## src/rtl/match_scoreboard_if.sv

```systemverilog
// Point/start request inputs and score/status outputs of the match scoreboard.
// The controller takes the slave side; the stimulus or upstream logic takes the master side.
interface match_scoreboard_if;
   logic       point_p1;
   logic       point_p2;
   logic       start_btn;
   logic [2:0] score1;
   logic [2:0] score2;
   logic       in_play;
   logic       game_over;
   logic [1:0] winner;
   logic       point_strobe;

   modport master (
      output point_p1, point_p2, start_btn,
      input  score1, score2, in_play, game_over, winner, point_strobe
   );

   modport slave (
      input  point_p1, point_p2, start_btn,
      output score1, score2, in_play, game_over, winner, point_strobe
   );
endinterface

```

## src/rtl/match_scoreboard.sv

```systemverilog
// Two-player match controller: synchronises point/start requests, runs IDLE/PLAY/OVER,
// and holds the scores, winner and a shared lockout/hold down-counter.
module match_scoreboard #(
   parameter int WIN_SCORE   = 5,
   parameter int LOCK_CYCLES = 100_000_000,
   parameter int HOLD_CYCLES = 300_000_000,
   parameter int CNT_W       = 29
) (
   input  logic              basys3_clk,
   input  logic              reset_n,
   match_scoreboard_if.slave bus
);

   typedef enum logic [1:0] {
      IDLE = 2'd0,
      PLAY = 2'd1,
      OVER = 2'd2
   } state_t;

   localparam logic [2:0]       WIN       = 3'(WIN_SCORE);
   localparam logic [CNT_W-1:0] LOCK_LOAD = CNT_W'(LOCK_CYCLES - 1);
   localparam logic [CNT_W-1:0] HOLD_LOAD = CNT_W'(HOLD_CYCLES - 1);

   // Bit 0 = point_p1, bit 1 = point_p2, bit 2 = start_btn.
   logic [2:0] raw, sync1, sync2, sync3, edges;

   state_t           state, state_n;
   logic [2:0]       score1_q, score1_n, score2_q, score2_n;
   logic [1:0]       winner_q, winner_n;
   logic             strobe_q, strobe_n;
   logic [CNT_W-1:0] cnt, cnt_n;

   assign raw   = {bus.start_btn, bus.point_p2, bus.point_p1};
   assign edges = sync2 & ~sync3;

   // NOTE: registers use non-blocking assignments so every flop samples the pre-edge values.
   always_ff @(posedge basys3_clk or negedge reset_n) begin
      if (!reset_n) begin
         sync1 <= '0;
         sync2 <= '0;
         sync3 <= '0;
      end else begin
         sync1 <= raw;
         sync2 <= sync1;
         sync3 <= sync2;
      end
   end

   // NOTE: every next-value signal gets a default before the case, so no latch is inferred.
   always_comb begin
      state_n  = state;
      score1_n = score1_q;
      score2_n = score2_q;
      winner_n = winner_q;
      strobe_n = 1'b0;
      cnt_n    = (cnt != '0) ? cnt - CNT_W'(1) : cnt;

      case (state)
         IDLE: begin
            score1_n = '0;
            score2_n = '0;
            winner_n = 2'b00;
            if (edges[2]) begin
               state_n = PLAY;
               cnt_n   = '0;
            end
         end
         PLAY: begin
            // Simultaneous edges are a conflict and award nothing.
            if (cnt == '0 && (edges[0] ^ edges[1])) begin
               strobe_n = 1'b1;
               cnt_n    = LOCK_LOAD;
               if (edges[0]) begin
                  score1_n = score1_q + 3'd1;
                  if (score1_n == WIN) begin
                     state_n  = OVER;
                     winner_n = 2'b01;
                     cnt_n    = HOLD_LOAD;
                  end
               end else begin
                  score2_n = score2_q + 3'd1;
                  if (score2_n == WIN) begin
                     state_n  = OVER;
                     winner_n = 2'b10;
                     cnt_n    = HOLD_LOAD;
                  end
               end
            end
         end
         OVER: begin
            if (edges[2] && cnt == '0) begin
               state_n  = PLAY;
               score1_n = '0;
               score2_n = '0;
               winner_n = 2'b00;
            end
         end
         default: begin
            state_n  = IDLE;
            score1_n = '0;
            score2_n = '0;
            winner_n = 2'b00;
            cnt_n    = '0;
         end
      endcase
   end

   always_ff @(posedge basys3_clk or negedge reset_n) begin
      if (!reset_n) begin
         state    <= IDLE;
         score1_q <= '0;
         score2_q <= '0;
         winner_q <= 2'b00;
         strobe_q <= 1'b0;
         cnt      <= '0;
      end else begin
         state    <= state_n;
         score1_q <= score1_n;
         score2_q <= score2_n;
         winner_q <= winner_n;
         strobe_q <= strobe_n;
         cnt      <= cnt_n;
      end
   end

   assign bus.score1       = score1_q;
   assign bus.score2       = score2_q;
   assign bus.winner       = winner_q;
   assign bus.point_strobe = strobe_q;
   assign bus.in_play      = (state == PLAY);
   assign bus.game_over    = (state == OVER);

endmodule

```

## src/flat_wrapper.sv

```systemverilog
// flat-port wrapper written by rule: the top's interface ports become plain ports
module match_scoreboard_flat 
#(
   parameter int WIN_SCORE   = 5,
   parameter int LOCK_CYCLES = 100_000_000,
   parameter int HOLD_CYCLES = 300_000_000,
   parameter int CNT_W       = 29
)
  (basys3_clk, reset_n, bus_point_p1, bus_point_p2, bus_start_btn, bus_score1, bus_score2, bus_in_play, bus_game_over, bus_winner, bus_point_strobe);
  match_scoreboard_if bus_i ();
  input  logic basys3_clk;
  input  logic reset_n;
  input wire logic [$bits(bus_i.point_p1)-1:0] bus_point_p1;
  input wire logic [$bits(bus_i.point_p2)-1:0] bus_point_p2;
  input wire logic [$bits(bus_i.start_btn)-1:0] bus_start_btn;
  output wire logic [$bits(bus_i.score1)-1:0] bus_score1;
  output wire logic [$bits(bus_i.score2)-1:0] bus_score2;
  output wire logic [$bits(bus_i.in_play)-1:0] bus_in_play;
  output wire logic [$bits(bus_i.game_over)-1:0] bus_game_over;
  output wire logic [$bits(bus_i.winner)-1:0] bus_winner;
  output wire logic [$bits(bus_i.point_strobe)-1:0] bus_point_strobe;
  assign bus_i.point_p1 = bus_point_p1;
  assign bus_i.point_p2 = bus_point_p2;
  assign bus_i.start_btn = bus_start_btn;
  assign bus_score1 = bus_i.score1;
  assign bus_score2 = bus_i.score2;
  assign bus_in_play = bus_i.in_play;
  assign bus_game_over = bus_i.game_over;
  assign bus_winner = bus_i.winner;
  assign bus_point_strobe = bus_i.point_strobe;
  match_scoreboard #(.WIN_SCORE(WIN_SCORE), .LOCK_CYCLES(LOCK_CYCLES), .HOLD_CYCLES(HOLD_CYCLES), .CNT_W(CNT_W)) u_core (.basys3_clk(basys3_clk), .reset_n(reset_n), .bus(bus_i));
endmodule
```

## config.mk

```make
export PLATFORM = ihp-sg13g2
export DESIGN_NAME = match_scoreboard_flat
export DESIGN_NICKNAME = d
export VERILOG_FILES = /design/src/rtl/match_scoreboard_if.sv /design/src/rtl/match_scoreboard.sv /design/src/flat_wrapper.sv
export SDC_FILE = /design/constraint.sdc
export NUM_CORES = 1
export LEC_CHECK = 0
export BUFFER_PORTS_ARGS = -buffer_cell sg13g2_buf_2
export CAP_MARGIN = 20
export CORE_MARGIN = 20
export CORE_UTILIZATION = 66
export CTS_BUF_LIST = sg13g2_buf_4
export DETAILED_ROUTE_END_ITERATION = 6
export MAX_ROUTING_LAYER = Metal4
export PLACE_DENSITY = 0.89
export SETUP_SLACK_MARGIN = 0.15
export SYNTH_ARGS = -nofsm -noshare
export SYNTH_HDL_FRONTEND = slang
export SYNTH_SLANG_ARGS = --single-unit
```

## constraint.sdc

```tcl
create_clock -name basys3_clk -period 2.16 [get_ports basys3_clk]
set_input_delay 0.432 -clock basys3_clk [delete_from_list [all_inputs] [get_ports basys3_clk]]
set_output_delay 0.432 -clock basys3_clk [all_outputs]
set_load 0.02 [all_outputs]
```

* Yosys cells after proc, flatten, opt, wreduce, memory -nomap -nowiden
Cells that the tools add are included.
Cells by class: equality and inequality tests 11, div/mod/pow operators 0, reduce and logical (&&, ||, !) cells 9, multipliers 0, bitwise gates (word level) 3, mux-type cells 28, $lt $le $gt $ge 0, shift operators 0, add/subtract/negate cells 3
Operator list (count):
- $mux W29 | 6
- $pmux W29 S3 | 1
- $logic_not A29 Y1 | 1
- $reduce_bool A29 Y1 | 1
- $sub A29 B1 Y29 const B | 1
- $mux W2 | 10
- $mux W3 | 5
- $pmux W3 S2 | 2
- $ne A2 B1 Y1 const B | 4
- $add A3 B1 Y3 const B | 2
- $eq A3 B3 Y1 const B | 2
- $pmux W2 S3 | 1
- $reduce_and A3 Y1 | 2
- $reduce_and A5 Y1 | 1
- $pmux W2 S2 | 1
- $reduce_and A4 Y1 | 1
- $and A3 B3 Y3 | 1
- $ne A3 B1 Y1 const B | 1
- $ne A3 B3 Y1 const B | 1
- $not A3 Y3 | 1
- $eq A2 B1 Y1 const B | 1
- $eq A2 B2 Y1 const B | 1
- $logic_and A1 B1 Y1 | 2
- $logic_not A2 Y1 | 1
- other kinds (3) | 4
Word-level totals: output and inout bits 11, register bits after elaboration 49, ROM bits 0, latch bits 0, input bits 5, memories kept 0, RAM bits 0, logic and storage cells 63

* Depth between registers and ports, before layout
Gate-level depths: netlist (run 1).
word-level depth 6, depth in mapped cells 8, mapped depth without buffers 5

* Least setup slack after synthesis (run 1)
Ideal clock, no wire load.
path type flip-flop to flip-flop, start point register u_core.cnt[0], end point register u_core.score1_q[0], in the netlist u_core.bus.score1[0], stages on the path, launching flop included 8, required time 2.041 ns, library setup time 0.119 ns, arrival 1.247 ns, slack 0.794 ns, clock period less this slack 1.366 ns, path buffers 2, path through dfrbpq_1 -> nor4_2 -> nand3_1 -> buf_4 -> buf_1 -> nor4_1 -> mux2_1 -> a21o_1
On the way: longest elaborated chain between the ends 4, elaborated cells between the ends (all ways) 6, those cells by class eq/ne: 2; reduce/logical: 4
RTL lines:
- start: declaration | line match_scoreboard.sv:31 | logic [CNT_W-1:0] cnt, cnt_n;
- start signal: assignment | line match_scoreboard.sv:122 | cnt <= cnt_n;
- $logic_not A29 Y1 * | line match_scoreboard.sv:70, match_scoreboard.sv:91
- $logic_and A1 B1 Y1, on equally long branches | line match_scoreboard.sv:91, match_scoreboard.sv:70
- $ne A2 B1 Y1 (no line)
- $reduce_and A3 Y1 (no line) *
- end signal: assignment | line match_scoreboard.sv:118 | score1_q <= score1_n;
- end: declaration | line match_scoreboard.sv:28 | logic [2:0] score1_q, score1_n, score2_q, score2_n;
Every way passes the cells marked *; elsewhere a longest branch is shown, timed or not. A chain may end at the register's enable or synchronous reset.

* Worst setup path in the final report (run 1)
start point register u_core.cnt[0], end point register u_core.cnt[4]
On the way: longest elaborated chain between the ends 4, elaborated cells between the ends (all ways) 8, those cells by class add/sub: 1; mux: 4; reduce/logical: 3
RTL lines:
- $sub A29 B1 Y29 (tied with other cells) | line match_scoreboard.sv:56 | cnt_n = (cnt != '0) ? cnt - CNT_W'(1) : cnt;
- $mux W29 or $logic_and A1 B1 Y1 (tied branches) | line match_scoreboard.sv:56, match_scoreboard.sv:70
- $mux W29, on equally long branches | line match_scoreboard.sv:70, match_scoreboard.sv:63
- $pmux W29 S3 * | line match_scoreboard.sv:58 | case (state)
- named net u_core.cnt_n[4] | line match_scoreboard.sv:31
Mark *: on every way through the listed nets, which the timed path passes. The rest lies on a longest branch.

==> run_summary.xml, run 1 <==
<?xml version="1.0" encoding="UTF-8"?>
<metrics>
  <group name="run_status">
    <metric name="run_status" unit="">finished clean</metric>
  </group>
  <group name="clocking">
    <metric name="cts_inserted_buffers" unit="">9</metric>
    <metric name="cts_buffer_depth" unit="">2</metric>
    <metric name="worst_skew_pair.late_latency" unit="ns">0.23</metric>
    <metric name="ctsResizeCount" unit="">0</metric>
    <metric name="tritoncts" unit="">done</metric>
    <metric name="postCtsHoldBufs" unit="">0</metric>
    <metric name="sink_count_of_the_clock_tree" unit="">49</metric>
    <metric name="path_clk_slew" unit="ns">0.05</metric>
    <metric name="cts_root_buf" unit="">buf_4</metric>
    <metric name="htree_levels" unit="">3</metric>
    <metric name="postCtsSetupRepairBufs" unit="">0</metric>
  </group>
  <group name="drt">
    <metric name="first_pass_iters" unit="">4</metric>
    <metric name="post_drt_wl_per_cell" unit="µm">22.6</metric>
    <metric name="detail_route.iter0.violations" unit="">80</metric>
    <metric name="vias" unit="">1839</metric>
    <metric name="viasPerCell" unit="">6.50</metric>
    <metric name="post-route-drc-count" unit="">0</metric>
    <metric name="routed_wirelength" unit="µm">6410</metric>
    <metric name="postRouteAntennaNets" unit="">0</metric>
  </group>
  <group name="sta">
    <metric name="upper_clock_frequency_limit" unit="MHz">624</metric>
    <metric name="final_min_period_over_clock_period" unit="">0.742</metric>
    <metric name="timing.final.hold_violations" unit="">0</metric>
    <metric name="slew-limit-headroom" unit="">0.886</metric>
    <metric name="timing.clock.skew" unit="ns">0.00633</metric>
    <metric name="period_needed" unit="ns">1.60</metric>
    <metric name="rsz_0062_raised_after_global_routing" unit="">no</metric>
    <metric name="final-max-slew-violation-count" unit="">0</metric>
    <metric name="final-setup-viol-count" unit="">0</metric>
    <metric name="finalSetupTns" unit="ns">0</metric>
    <metric name="tightestPinTransition" unit="ns">0.286</metric>
    <metric name="fanout_violations" unit="">0</metric>
  </group>
  <group name="cells_and_area">
    <metric name="num-nets-final" unit="">283</metric>
    <metric name="drive_above_1_share" unit="">0.0989</metric>
    <metric name="antenna-diode-count" unit="">0</metric>
    <metric name="layout.filler_cells" unit="">245</metric>
    <metric name="top_library_cells_by_usage_in_the_layout_fill_and_taps_aside" unit="">dfrbpq_1 (49), o21ai_1 (30), buf_1 (20)</metric>
    <metric name="final_common_cell" unit="">dfrbpq_1</metric>
    <metric name="area_growth_syn_to_layout" unit="%">7.09</metric>
  </group>
  <group name="critical_path">
    <metric name="timing.critical_path.from" unit="">u_core.cnt[0]</metric>
    <metric name="worst-setup-path-type" unit="">flop to flop</metric>
    <metric name="critPathArrivalTime" unit="ns">1.71</metric>
    <metric name="timing.critical_path.to_type" unit="">flop</metric>
    <metric name="cp.required" unit="ns">2.26</metric>
    <metric name="start_kind" unit="">flop</metric>
    <metric name="timing.critical_path.fanout_max" unit="">8</metric>
    <metric name="timing.rr.end" unit="">u_core.cnt[4]</metric>
    <metric name="reg2regPathDepth" unit="">7</metric>
    <metric name="r2r_slack" unit="ns">0.56</metric>
    <metric name="r2r_start" unit="">u_core.cnt[0]</metric>
  </group>
  <group name="floorplanning">
    <metric name="initial_utilization" unit="">0.718</metric>
    <metric name="num_rows" unit="">20</metric>
    <metric name="floorplan.tapcells" unit="">0</metric>
    <metric name="core_area" unit="µm²">6170</metric>
    <metric name="pin_count" unit="">16</metric>
    <metric name="dieWidth" unit="µm">122</metric>
    <metric name="height_of_the_die" unit="µm">122</metric>
    <metric name="die_area" unit="µm²">14900</metric>
  </group>
  <group name="logic_synthesis">
    <metric name="ys_ff_latch" unit="">49</metric>
    <metric name="synth-seq-area-share" unit="">0.542</metric>
    <metric name="synth_area_per_cell" unit="µm²">18.3</metric>
    <metric name="number_of_nets_in_the_synthesized_netlist" unit="">247</metric>
    <metric name="synthesis.instances" unit="">242</metric>
    <metric name="synth-warning-count" unit="">1</metric>
    <metric name="synth.distinct_cells" unit="">26</metric>
    <metric name="post_synth_instance_area" unit="µm²">4430</metric>
  </group>
  <group name="power">
    <metric name="post-layout-total-power" unit="mW">2.56</metric>
    <metric name="vdd.ir_drop.worst" unit="V">0.00630</metric>
    <metric name="powerDensity" unit="nW/µm²">541</metric>
    <metric name="leakagePower" unit="nW">118</metric>
  </group>
  <group name="worst_hold_path">
    <metric name="worst_hold_startpoint" unit="">u_core.sync1[2]</metric>
    <metric name="whs_path_depth" unit="">0</metric>
    <metric name="worst_hold_path_type" unit="">flop to flop</metric>
    <metric name="worstHoldEndpoint" unit="">u_core.sync2[2]</metric>
  </group>
  <group name="grt">
    <metric name="antenna_violations_before_repair" unit="">0</metric>
    <metric name="grt-ovfl-total" unit="">0</metric>
    <metric name="grt_max_degree" unit="">9</metric>
    <metric name="groute.usage.overall" unit="">0.0904</metric>
    <metric name="first_global_vias" unit="">1898</metric>
    <metric name="grt_first_pass_wirelength" unit="µm">11000</metric>
  </group>
  <group name="placement">
    <metric name="gp_congestion" unit="">0.594</metric>
    <metric name="numPortBuffers" unit="">15</metric>
    <metric name="dp_hpwl" unit="µm">4870</metric>
  </group>
  <group name="flow_run">
    <metric name="max_cap_violations" unit="">0</metric>
  </group>
</metrics>
-- cell type report --
type,instances,area (µm²),area share
Sequential cell,49,2400,0.506
Multi-Input combinational cell,178,1870,0.393
Timing Repair Buffer,35,281,0.0593
Clock buffer,9,131,0.0275
Clock inverter,7,38.1,0.00803
Inverter,5,27.2,0.00574
-- registers in the layout, indices dropped and copies added, names as in the netlist --
signal                   count
u_core.cnt                  29
u_core.bus.score2            3
u_core.bus.winner            2
u_core.sync1                 3
u_core.state                 2
u_core.sync3                 3
u_core.bus.score1            3
u_core.bus.point_strobe      1
u_core.sync2                 3
-- worst max-delay path, stage by stage (launching register included) --
cell and delay, ns:
dfrbpq_1 0.23, nor4_2 0.27, nand3_1 0.11, buf_1 0.17, nor3_2 0.19, or2_1 0.20, buf_1 0.20, o21ai_1 0.11
-- worst max path at each step --
stage,depth (start not counted),endpoint
2_1_floorplan,7,u_core.bus.score1[0]
3_3_place_gp,7,u_core.bus.score2[1]
3_5_place_dp,7,u_core.bus.score2[1]
4_1_cts,7,u_core.cnt[4]
5_1_grt,7,u_core.cnt[1]
6_report,7,u_core.cnt[4]
-- per-layer routing --
layer / vias up / wire length, µm / global-route usage
Metal1: 969 / - / -
Metal2: 814 / 3350 / 0.165
Metal3: 56 / 2830 / 0.102
Metal4: 0 / 230 / 0.000651
Metal5: - / 0 / -
-- per-stage QoR --
stage                     cells  worst slack, ns  hold WS, ns  area [µm²]   util
after floorplan             242            0.794        0.184        4430      -
after global placement      267            0.652        0.184        4570  0.741
after detailed placement    267            0.578        0.184        4570  0.741
after CTS                   283            0.570        0.196        4740  0.769
after global routing        283            0.404        0.199        4740  0.769
final                       283            0.557        0.196        4740  0.769
-- cell usage after synthesis --
cell       n  share of area
dfrbpq_1  49           0.54
o21ai_1   30          0.061
nor2_1    18          0.029
nor4_1    13          0.032
xnor2_1   12          0.039
nand2_1   11          0.018
nand3_1   11          0.023
nor3_1     9          0.018
a21o_1     8          0.023
and2_1     8          0.016
mux2_1     8          0.033
nand4_1    8          0.020
nand2b_1   7          0.014
or3_1      7          0.020
a21oi_1    6          0.012
nor2b_1    6          0.012
xor2_1     6          0.020
buf_1      5         0.0082
inv_1      5         0.0061
or2_1      4         0.0082
buf_8      3          0.016
buf_4      2         0.0066
nor3_2     2         0.0074
or4_1      2         0.0066
nand2_2    1         0.0025
nor4_2     1         0.0049
-- cells by family (layout without fill, tap and decap cells) --
group	Yosys count	count (layout)	synth area share
AO/OA/AOI/OAI	44	44	0.0967
AND/OR/NAND/NOR	108	108	0.233
buffers and inverters	15	56	0.0369
multiplexers	8	8	0.0328
XOR/XNOR	18	18	0.0590
flip-flops	49	49	0.542
-- power by group --
group	switching, mW	internal (mW)	total (mW)
combinational	0.313	0.242	0.556
clock	0.195	0.163	0.359
sequential	0.130	1.52	1.65
total	0.638	1.93	2.56
No activity file was read; power rests on OpenSTA's default activity.
==> run 2: changes to the inputs <==
--- a/config.mk
+++ b/config.mk
@@ -5,14 +5,15 @@
 export SDC_FILE = /design/constraint.sdc
 export NUM_CORES = 1
 export LEC_CHECK = 0
+export ABC_AREA = 1
 export BUFFER_PORTS_ARGS = -buffer_cell sg13g2_buf_2
 export CAP_MARGIN = 20
 export CORE_MARGIN = 20
-export CORE_UTILIZATION = 66
+export CORE_UTILIZATION = 60
 export CTS_BUF_LIST = sg13g2_buf_4
 export DETAILED_ROUTE_END_ITERATION = 6
 export MAX_ROUTING_LAYER = Metal4
-export PLACE_DENSITY = 0.89
+export PLACE_DENSITY = 0.83
 export SETUP_SLACK_MARGIN = 0.15
 export SYNTH_ARGS = -nofsm -noshare
 export SYNTH_HDL_FRONTEND = slang
==> constraint.sdc (replaced) <==
create_clock -name basys3_clk -period 1.6 [get_ports basys3_clk]
set_input_delay 0.32 -clock basys3_clk [delete_from_list [all_inputs] [get_ports basys3_clk]]
set_output_delay 0.32 -clock basys3_clk [all_outputs]
set_load 0.02 [all_outputs]
==> run_summary.xml, run 2 <==
<?xml version="1.0" encoding="UTF-8"?>
<metrics>
  <group name="run_status">
    <metric name="run_status" unit="">finished, violations left</metric>
    <metric name="violations" unit="">setup timing</metric>
  </group>
  <group name="logic_synthesis">
    <metric name="number_of_nets_in_the_synthesized_netlist" unit="">237</metric>
    <metric name="synth_area_per_cell" unit="µm²">17.5</metric>
    <metric name="synthesis.instances" unit="">232</metric>
    <metric name="synth_commonest_cells" unit="">dfrbpq_1 (49), nand2_1 (37), o21ai_1 (28), inv_1 (21), nor2_1 (17)</metric>
    <metric name="yosys.area.top_type" unit="">dfrbpq_1</metric>
    <metric name="post_synth_instance_area" unit="µm²">4050</metric>
    <metric name="synth-seq-area-share" unit="">0.593</metric>
    <metric name="synth_largest_type_area_fraction" unit="">0.593</metric>
    <metric name="ys_ff_latch" unit="">49</metric>
    <metric name="post-synth-top-count-cell" unit="">dfrbpq_1</metric>
    <metric name="synth_flop_cell" unit="">dfrbpq_1</metric>
    <metric name="synth-warning-count" unit="">1</metric>
    <metric name="synth.distinct_cells" unit="">25</metric>
    <metric name="synth_area_leaders" unit="">dfrbpq_1 (59%), nand2_1 (6.6%), o21ai_1 (6.3%), xnor2_1 (3.6%), nor2_1 (3.0%)</metric>
  </group>
  <group name="clocking">
    <metric name="cts_inserted_buffers" unit="">9</metric>
    <metric name="sink_count_of_the_clock_tree" unit="">49</metric>
    <metric name="cts_root_buf" unit="">buf_4</metric>
    <metric name="worst_skew_pair.late_latency" unit="ns">0.23</metric>
    <metric name="path_clk_slew" unit="ns">0.05</metric>
    <metric name="htree_levels" unit="">3</metric>
    <metric name="tritoncts" unit="">done</metric>
    <metric name="cts_buffer_depth" unit="">2</metric>
    <metric name="postCtsHoldBufs" unit="">0</metric>
  </group>
  <group name="grt">
    <metric name="grt_peak_use_layer" unit="">Metal2</metric>
    <metric name="grt_max_degree" unit="">9</metric>
    <metric name="first_global_vias" unit="">1797</metric>
    <metric name="grt_first_pass_wirelength" unit="µm">10300</metric>
    <metric name="grt-ovfl-total" unit="">0</metric>
    <metric name="groute.usage.overall" unit="">0.0880</metric>
    <metric name="global_route.usage.metal3" unit="">0.0980</metric>
    <metric name="metal4_usage" unit="">0</metric>
    <metric name="grt_use_metal2" unit="">0.163</metric>
    <metric name="antenna_violations_before_repair" unit="">0</metric>
  </group>
  <group name="critical_path">
    <metric name="r2r_slack" unit="ns">-0.03</metric>
    <metric name="start_kind" unit="">flop</metric>
    <metric name="critical_path.max_stage_delay" unit="ns">0.20</metric>
    <metric name="timing.critical_path.to_type" unit="">flop</metric>
    <metric name="critPathArrivalTime" unit="ns">1.74</metric>
    <metric name="cp.required" unit="ns">1.71</metric>
    <metric name="critical_path.cell_chain" unit="">nor2_2, nand4_1, nor3_2, nand4_1, nor3_2, buf_1, buf_2, nand2_2, nor2b_1, nor2_2, inv_4, buf_8, o21ai_1</metric>
    <metric name="timing.critical_path.slowest_stage_cell" unit="">dfrbpq_2</metric>
    <metric name="worst-setup-path-type" unit="">flop to flop</metric>
    <metric name="critical-path-top-delay-family" unit="">simple AND/OR/NAND/NOR gates</metric>
    <metric name="timing.critical_path.fanout_max" unit="">8</metric>
    <metric name="critPathBufInv" unit="">4</metric>
  </group>
  <group name="drt">
    <metric name="detail_route.iter0.violations" unit="">93</metric>
    <metric name="post-route-drc-count" unit="">0</metric>
    <metric name="post_drt_wl_per_cell" unit="µm">21.4</metric>
    <metric name="first_pass_iters" unit="">4</metric>
    <metric name="postRouteAntennaNets" unit="">0</metric>
    <metric name="vias" unit="">1838</metric>
    <metric name="routed_wirelength" unit="µm">6750</metric>
    <metric name="viasPerCell" unit="">5.82</metric>
  </group>
  <group name="power">
    <metric name="power_frac_seq" unit="">0.677</metric>
    <metric name="power.switching_fraction" unit="">0.212</metric>
    <metric name="power.internal" unit="mW">2.56</metric>
    <metric name="power.net_switching" unit="mW">0.688</metric>
    <metric name="clockPowerShare" unit="">0.149</metric>
    <metric name="leakagePower" unit="nW">134</metric>
    <metric name="vdd.ir_drop.worst" unit="V">0.00786</metric>
    <metric name="proportion_of_power_drawn_by_combinational_gates" unit="">0.173</metric>
    <metric name="powerDensity" unit="nW/µm²">656</metric>
  </group>
  <group name="cells_and_area">
    <metric name="regMostFlops" unit="">u_core.cnt</metric>
    <metric name="area_growth_syn_to_layout" unit="%">22.3</metric>
    <metric name="layout.filler_cells" unit="">251</metric>
    <metric name="antenna-diode-count" unit="">0</metric>
    <metric name="top_library_cells_by_usage_in_the_layout_fill_and_taps_aside" unit="">dfrbpq_1 (47), buf_1 (42), nand2_1 (34)</metric>
    <metric name="layout.core_utilization" unit="">0.764</metric>
    <metric name="area_taken_by_multi_input_logic_gates" unit="µm²">1550</metric>
    <metric name="final_common_cell" unit="">dfrbpq_1</metric>
    <metric name="ff_latch_area" unit="µm²">2400</metric>
    <metric name="num-nets-final" unit="">316</metric>
    <metric name="drive_above_1_share" unit="">0.212</metric>
    <metric name="design_area" unit="µm²">4950</metric>
    <metric name="largest_reg_flops" unit="">29</metric>
  </group>
  <group name="placement">
    <metric name="placed_cell_area" unit="µm²">4320</metric>
    <metric name="placement.setup.worst_slack" unit="ns">-0.00655</metric>
    <metric name="dp_hpwl" unit="µm">4310</metric>
    <metric name="gp_congestion" unit="">0.594</metric>
    <metric name="numPortBuffers" unit="">15</metric>
  </group>
  <group name="sta">
    <metric name="fanout_violations" unit="">0</metric>
    <metric name="final-max-slew-violation-count" unit="">0</metric>
    <metric name="timing.final.ws_setup" unit="ns">-0.0262</metric>
    <metric name="timing.clock.skew" unit="ns">0.00719</metric>
    <metric name="timing.final.hold_violations" unit="">0</metric>
    <metric name="final_min_period_over_clock_period" unit="">1.02</metric>
    <metric name="finalSetupTns" unit="ns">-0.0985</metric>
    <metric name="final-setup-viol-count" unit="">9</metric>
    <metric name="period_needed" unit="ns">1.63</metric>
    <metric name="upper_clock_frequency_limit" unit="MHz">615</metric>
    <metric name="rsz_0062_raised_after_global_routing" unit="">yes</metric>
    <metric name="slew-limit-headroom" unit="">0.876</metric>
    <metric name="tightestPinTransition" unit="ns">0.311</metric>
  </group>
  <group name="floorplanning">
    <metric name="pin_count" unit="">16</metric>
    <metric name="num_rows" unit="">21</metric>
    <metric name="initial_utilization" unit="">0.625</metric>
    <metric name="floorplan.tapcells" unit="">0</metric>
    <metric name="height_of_the_die" unit="µm">122</metric>
    <metric name="core_area" unit="µm²">6480</metric>
    <metric name="die_area" unit="µm²">14900</metric>
    <metric name="dieWidth" unit="µm">122</metric>
  </group>
  <group name="flow_run">
    <metric name="max_cap_violations" unit="">0</metric>
  </group>
  <group name="worst_hold_path">
    <metric name="worst_hold_path_type" unit="">input pin to flop</metric>
  </group>
</metrics>
[run 2: cell types whose count changed after synthesis, sizes merged, moves of 5 or more]
cell,change
nand2,+26
mux2,-8
inv,+18
buf,-7
or3,-7
and2,-5
nor4,-11
a21o,-8
[run 2: layer usage]
layer | up-vias | wire length (µm)
Metal5 | - | 0
Metal4 | 0 | 225
Metal3 | 49 | 2840
Metal2 | 824 | 3690
Metal1 | 965 | -
[run 2: area by class of cell]
| type | count | area share |
|---|---|---|
| multi-input combinational | 157 | 0.314 |
| timing repair buffer | 71 | 0.138 |
| sequential | 49 | 0.486 |
| clock inverter | 7 | 0.00770 |
| inverter | 23 | 0.0282 |
| clock buffer | 9 | 0.0264 |
[run 2: kinds of logic (layout without fill, tap and decap cells)]
group,after synthesis,in the layout,share of synthesized area
compound gates,38,38,0.0851
xor+xnor,17,17,0.0609
buf+inv,26,110,0.0430
flops,49,49,0.593
simple gates,102,102,0.218
[run 2: final timing paths]
| kind | from | endpoint | cells past startpoint |
|---|---|---|---|
| min reg2reg | u_core.sync1[2] | u_core.sync2[2] | 0 |
| max reg2reg | u_core.cnt[0] | u_core.cnt[2] | 13 |
| min in group asynchronous | reset_n | u_core.sync2[2] | 1 |
| max in group asynchronous | reset_n | u_core.cnt[16] | 3 |
| max | u_core.cnt[0] | u_core.cnt[2] | 13 |
| min | bus_point_p2 | u_core.sync1[1] | 1 |
[run 2: what timing repair did]
item | CTS | global route
gates resized for setup | 33 | 6
endpoints found under the setup margin | 39 | 40
pin swaps | 10 | 8
setup buffers | 20 | 13
[run 2: power by group through the flow]
stage | sequential, mW | clock [mW] | combinational, mW
2_1_floorplan | 2.18 | 0 | 0.364
3_3_place_gp | 2.21 | 0 | 0.455
3_5_place_dp | 2.22 | 0 | 0.462
4_1_cts | 2.19 | 0.493 | 0.515
5_1_grt | 2.22 | 0.538 | 0.626
6_report | 2.20 | 0.485 | 0.562
[run 2: stage by stage]
stage               hold WS, ns  power, mW  cells
finish                    0.176       3.25    316
CTS                       0.166       3.20    303
floorplan                 0.184       2.55    232
global placement          0.184       2.66    267
detailed placement        0.186       2.68    267
global route              0.150       3.39    316
[run 2: worst reg2reg max path: stages, from the launching register on]
cell	delay, ns
dfrbpq_2	0.20
nor2_2	0.07
nand4_1	0.16
nor3_2	0.13
nand4_1	0.17
nor3_2	0.14
buf_1	0.11
buf_2	0.08
nand2_2	0.06
nor2b_1	0.09
nor2_2	0.07
inv_4	0.08
buf_8	0.10
o21ai_1	0.07
==> run 3: changes to the inputs <==
--- a/config.mk
+++ b/config.mk
@@ -5,11 +5,10 @@
 export SDC_FILE = /design/constraint.sdc
 export NUM_CORES = 1
 export LEC_CHECK = 0
-export ABC_AREA = 1
 export BUFFER_PORTS_ARGS = -buffer_cell sg13g2_buf_2
 export CAP_MARGIN = 20
 export CORE_MARGIN = 20
-export CORE_UTILIZATION = 60
+export CORE_UTILIZATION = 61
 export CTS_BUF_LIST = sg13g2_buf_4
 export DETAILED_ROUTE_END_ITERATION = 6
 export MAX_ROUTING_LAYER = Metal4
==> run_summary.xml, run 3 (synthesis gave the netlist of run 1 again) <==
<?xml version="1.0" encoding="UTF-8"?>
<metrics>
  <group name="placement">
    <metric name="gp_congestion" unit="">0.589</metric>
    <metric name="numPortBuffers" unit="">15</metric>
    <metric name="dpl.cell_count" unit="">271</metric>
    <metric name="dp_hpwl" unit="µm">5000</metric>
  </group>
  <group name="sta">
    <metric name="upper_clock_frequency_limit" unit="MHz">718</metric>
    <metric name="period_needed" unit="ns">1.39</metric>
    <metric name="final_min_period_over_clock_period" unit="">0.870</metric>
    <metric name="timing.clock.skew" unit="ns">0.00633</metric>
    <metric name="slew-limit-headroom" unit="">0.900</metric>
    <metric name="final-max-slew-violation-count" unit="">0</metric>
    <metric name="timing.final.hold_violations" unit="">0</metric>
    <metric name="finalSetupTns" unit="ns">0</metric>
    <metric name="fanout_violations" unit="">0</metric>
    <metric name="final-setup-viol-count" unit="">0</metric>
    <metric name="tightestPinTransition" unit="ns">0.250</metric>
    <metric name="rsz_0062_raised_after_global_routing" unit="">no</metric>
  </group>
  <group name="floorplanning">
    <metric name="die_area" unit="µm²">15700</metric>
    <metric name="initial_utilization" unit="">0.657</metric>
    <metric name="floorplan.tapcells" unit="">0</metric>
    <metric name="core_area" unit="µm²">6740</metric>
    <metric name="num_rows" unit="">21</metric>
    <metric name="height_of_the_die" unit="µm">125</metric>
    <metric name="dieWidth" unit="µm">125</metric>
    <metric name="pin_count" unit="">16</metric>
  </group>
  <group name="critical_path">
    <metric name="critPathArrivalTime" unit="ns">1.52</metric>
    <metric name="timing.critical_path.fanout_max" unit="">6</metric>
    <metric name="timing.critical_path.to_type" unit="">flop</metric>
    <metric name="start_kind" unit="">flop</metric>
    <metric name="cp.required" unit="ns">1.73</metric>
    <metric name="worst-setup-path-type" unit="">flop to flop</metric>
  </group>
  <group name="cells_and_area">
    <metric name="antenna-diode-count" unit="">0</metric>
    <metric name="area_growth_syn_to_layout" unit="%">11.8</metric>
    <metric name="drive_above_1_share" unit="">0.186</metric>
    <metric name="num-nets-final" unit="">295</metric>
    <metric name="top_library_cells_by_usage_in_the_layout_fill_and_taps_aside" unit="">dfrbpq_1 (47), o21ai_1 (30), buf_2 (29)</metric>
    <metric name="final_common_cell" unit="">dfrbpq_1</metric>
    <metric name="finalNonFillerCells" unit="">295</metric>
    <metric name="largest_reg_flops" unit="">29</metric>
    <metric name="regMostFlops" unit="">u_core.cnt</metric>
  </group>
  <group name="grt">
    <metric name="groute.usage.overall" unit="">0.0877</metric>
    <metric name="first_global_vias" unit="">1911</metric>
    <metric name="grt-ovfl-total" unit="">0</metric>
    <metric name="antenna_violations_before_repair" unit="">0</metric>
    <metric name="grt_first_pass_wirelength" unit="µm">11300</metric>
    <metric name="grt_max_degree" unit="">9</metric>
  </group>
  <group name="run_status">
    <metric name="run_status" unit="">finished clean</metric>
  </group>
  <group name="clocking">
    <metric name="cts_buffer_depth" unit="">2</metric>
    <metric name="postCtsHoldBufs" unit="">0</metric>
    <metric name="path_clk_slew" unit="ns">0.05</metric>
    <metric name="cts_root_buf" unit="">buf_4</metric>
    <metric name="cts_inserted_buffers" unit="">9</metric>
    <metric name="tritoncts" unit="">done</metric>
    <metric name="htree_levels" unit="">3</metric>
    <metric name="worst_skew_pair.late_latency" unit="ns">0.24</metric>
    <metric name="sink_count_of_the_clock_tree" unit="">49</metric>
  </group>
  <group name="drt">
    <metric name="post-route-drc-count" unit="">0</metric>
    <metric name="post_drt_wl_per_cell" unit="µm">23.8</metric>
    <metric name="viasPerCell" unit="">6.46</metric>
    <metric name="postRouteAntennaNets" unit="">0</metric>
    <metric name="routed_wirelength" unit="µm">7030</metric>
    <metric name="detail_route.iter0.violations" unit="">122</metric>
    <metric name="vias" unit="">1906</metric>
    <metric name="first_pass_iters" unit="">4</metric>
  </group>
  <group name="power">
    <metric name="post-layout-total-power" unit="mW">3.62</metric>
    <metric name="leakagePower" unit="nW">142</metric>
    <metric name="vdd.ir_drop.worst" unit="V">0.00399</metric>
    <metric name="powerDensity" unit="nW/µm²">732</metric>
  </group>
  <group name="flow_run">
    <metric name="max_cap_violations" unit="">0</metric>
  </group>
  <group name="worst_hold_path">
    <metric name="worst_hold_path_type" unit="">input pin to flop</metric>
  </group>
</metrics>
[run 3: changes by cell type in the layout (fill, tap and decap cells not counted), sizes merged, moves of 3 or more]
cell	before	now
nor4	3	14
a21oi	10	6
nand3	8	11
and2	3	8
buf	80	56
nor3	7	11
mux2	0	8
or3	0	7
inv	30	12
nand2	38	12
a21o	0	8
[run 3: timing repair]
item	4_1_cts	5_1_grt
pin swaps	2	4
endpoints found under the hold margin	0	0
setup endpoints to repair	13	39
setup buffers	2	6
gates resized for setup	0	20
[run 3: worst paths after layout]
kind,endpoint,cells past startpoint,slack (ns),start
worst max-delay path,u_core.bus.score1[1],7,0.21,u_core.cnt[12]
worst min-delay path,u_core.sync1[1],1,0.17,bus_point_p2
worst max register to register,u_core.bus.score1[1],7,0.21,u_core.cnt[12]
worst min register to register,u_core.sync2[0],0,0.20,u_core.sync1[0]
max in group asynchronous,u_core.cnt[3],3,0.87,reset_n
min in group asynchronous,u_core.sync1[1],1,0.30,reset_n
[run 3: routing by layer]
layer,wire length [µm],up-vias,GRT usage
Metal2,3790,839,0.166
Metal5,0,-,-
Metal1,-,997,-
Metal4,353,0,0.00240
Metal3,2890,70,0.0928
[run 3: stage by stage]
| step | area (µm²) | util | setup slack (ns) | hold slack (ns) |
|---|---|---|---|---|
| CTS | 4800 | 0.712 | 0.156 | 0.162 |
| detailed placement | 4610 | 0.684 | 0.102 | 0.184 |
| global placement | 4610 | 0.684 | 0.165 | 0.184 |
| floorplan | 4430 | - | 0.234 | 0.184 |
| finish | 4950 | 0.734 | 0.208 | 0.168 |
| global route | 4950 | 0.734 | 0.148 | 0.146 |
[run 3: report_power, final]
| group | switching, mW | total [mW] | internal [mW] |
|---|---|---|---|
| registers | 0.191 | 2.25 | 2.06 |
| logic | 0.490 | 0.885 | 0.394 |
| clock network | 0.271 | 0.491 | 0.220 |
[run 3: worst max-delay path, cell delays in order, from the launching register on]
cell and delay, ns:
dfrbpq_1 0.23, nor3_2 0.16, nand4_1 0.16, buf_4 0.12, buf_2 0.12, nor4_1 0.19, mux2_1 0.20, a21o_1 0.10
[run 3: final cells by class]
type / instances / area, µm²
Timing Repair Buffer: 47 / 408
Clock buffer: 9 / 131
Multi-Input combinational cell: 178 / 1940
Fill cell: 287 / 1790
Inverter: 5 / 27.2
Sequential cell: 49 / 2400
Clock inverter: 7 / 38.1
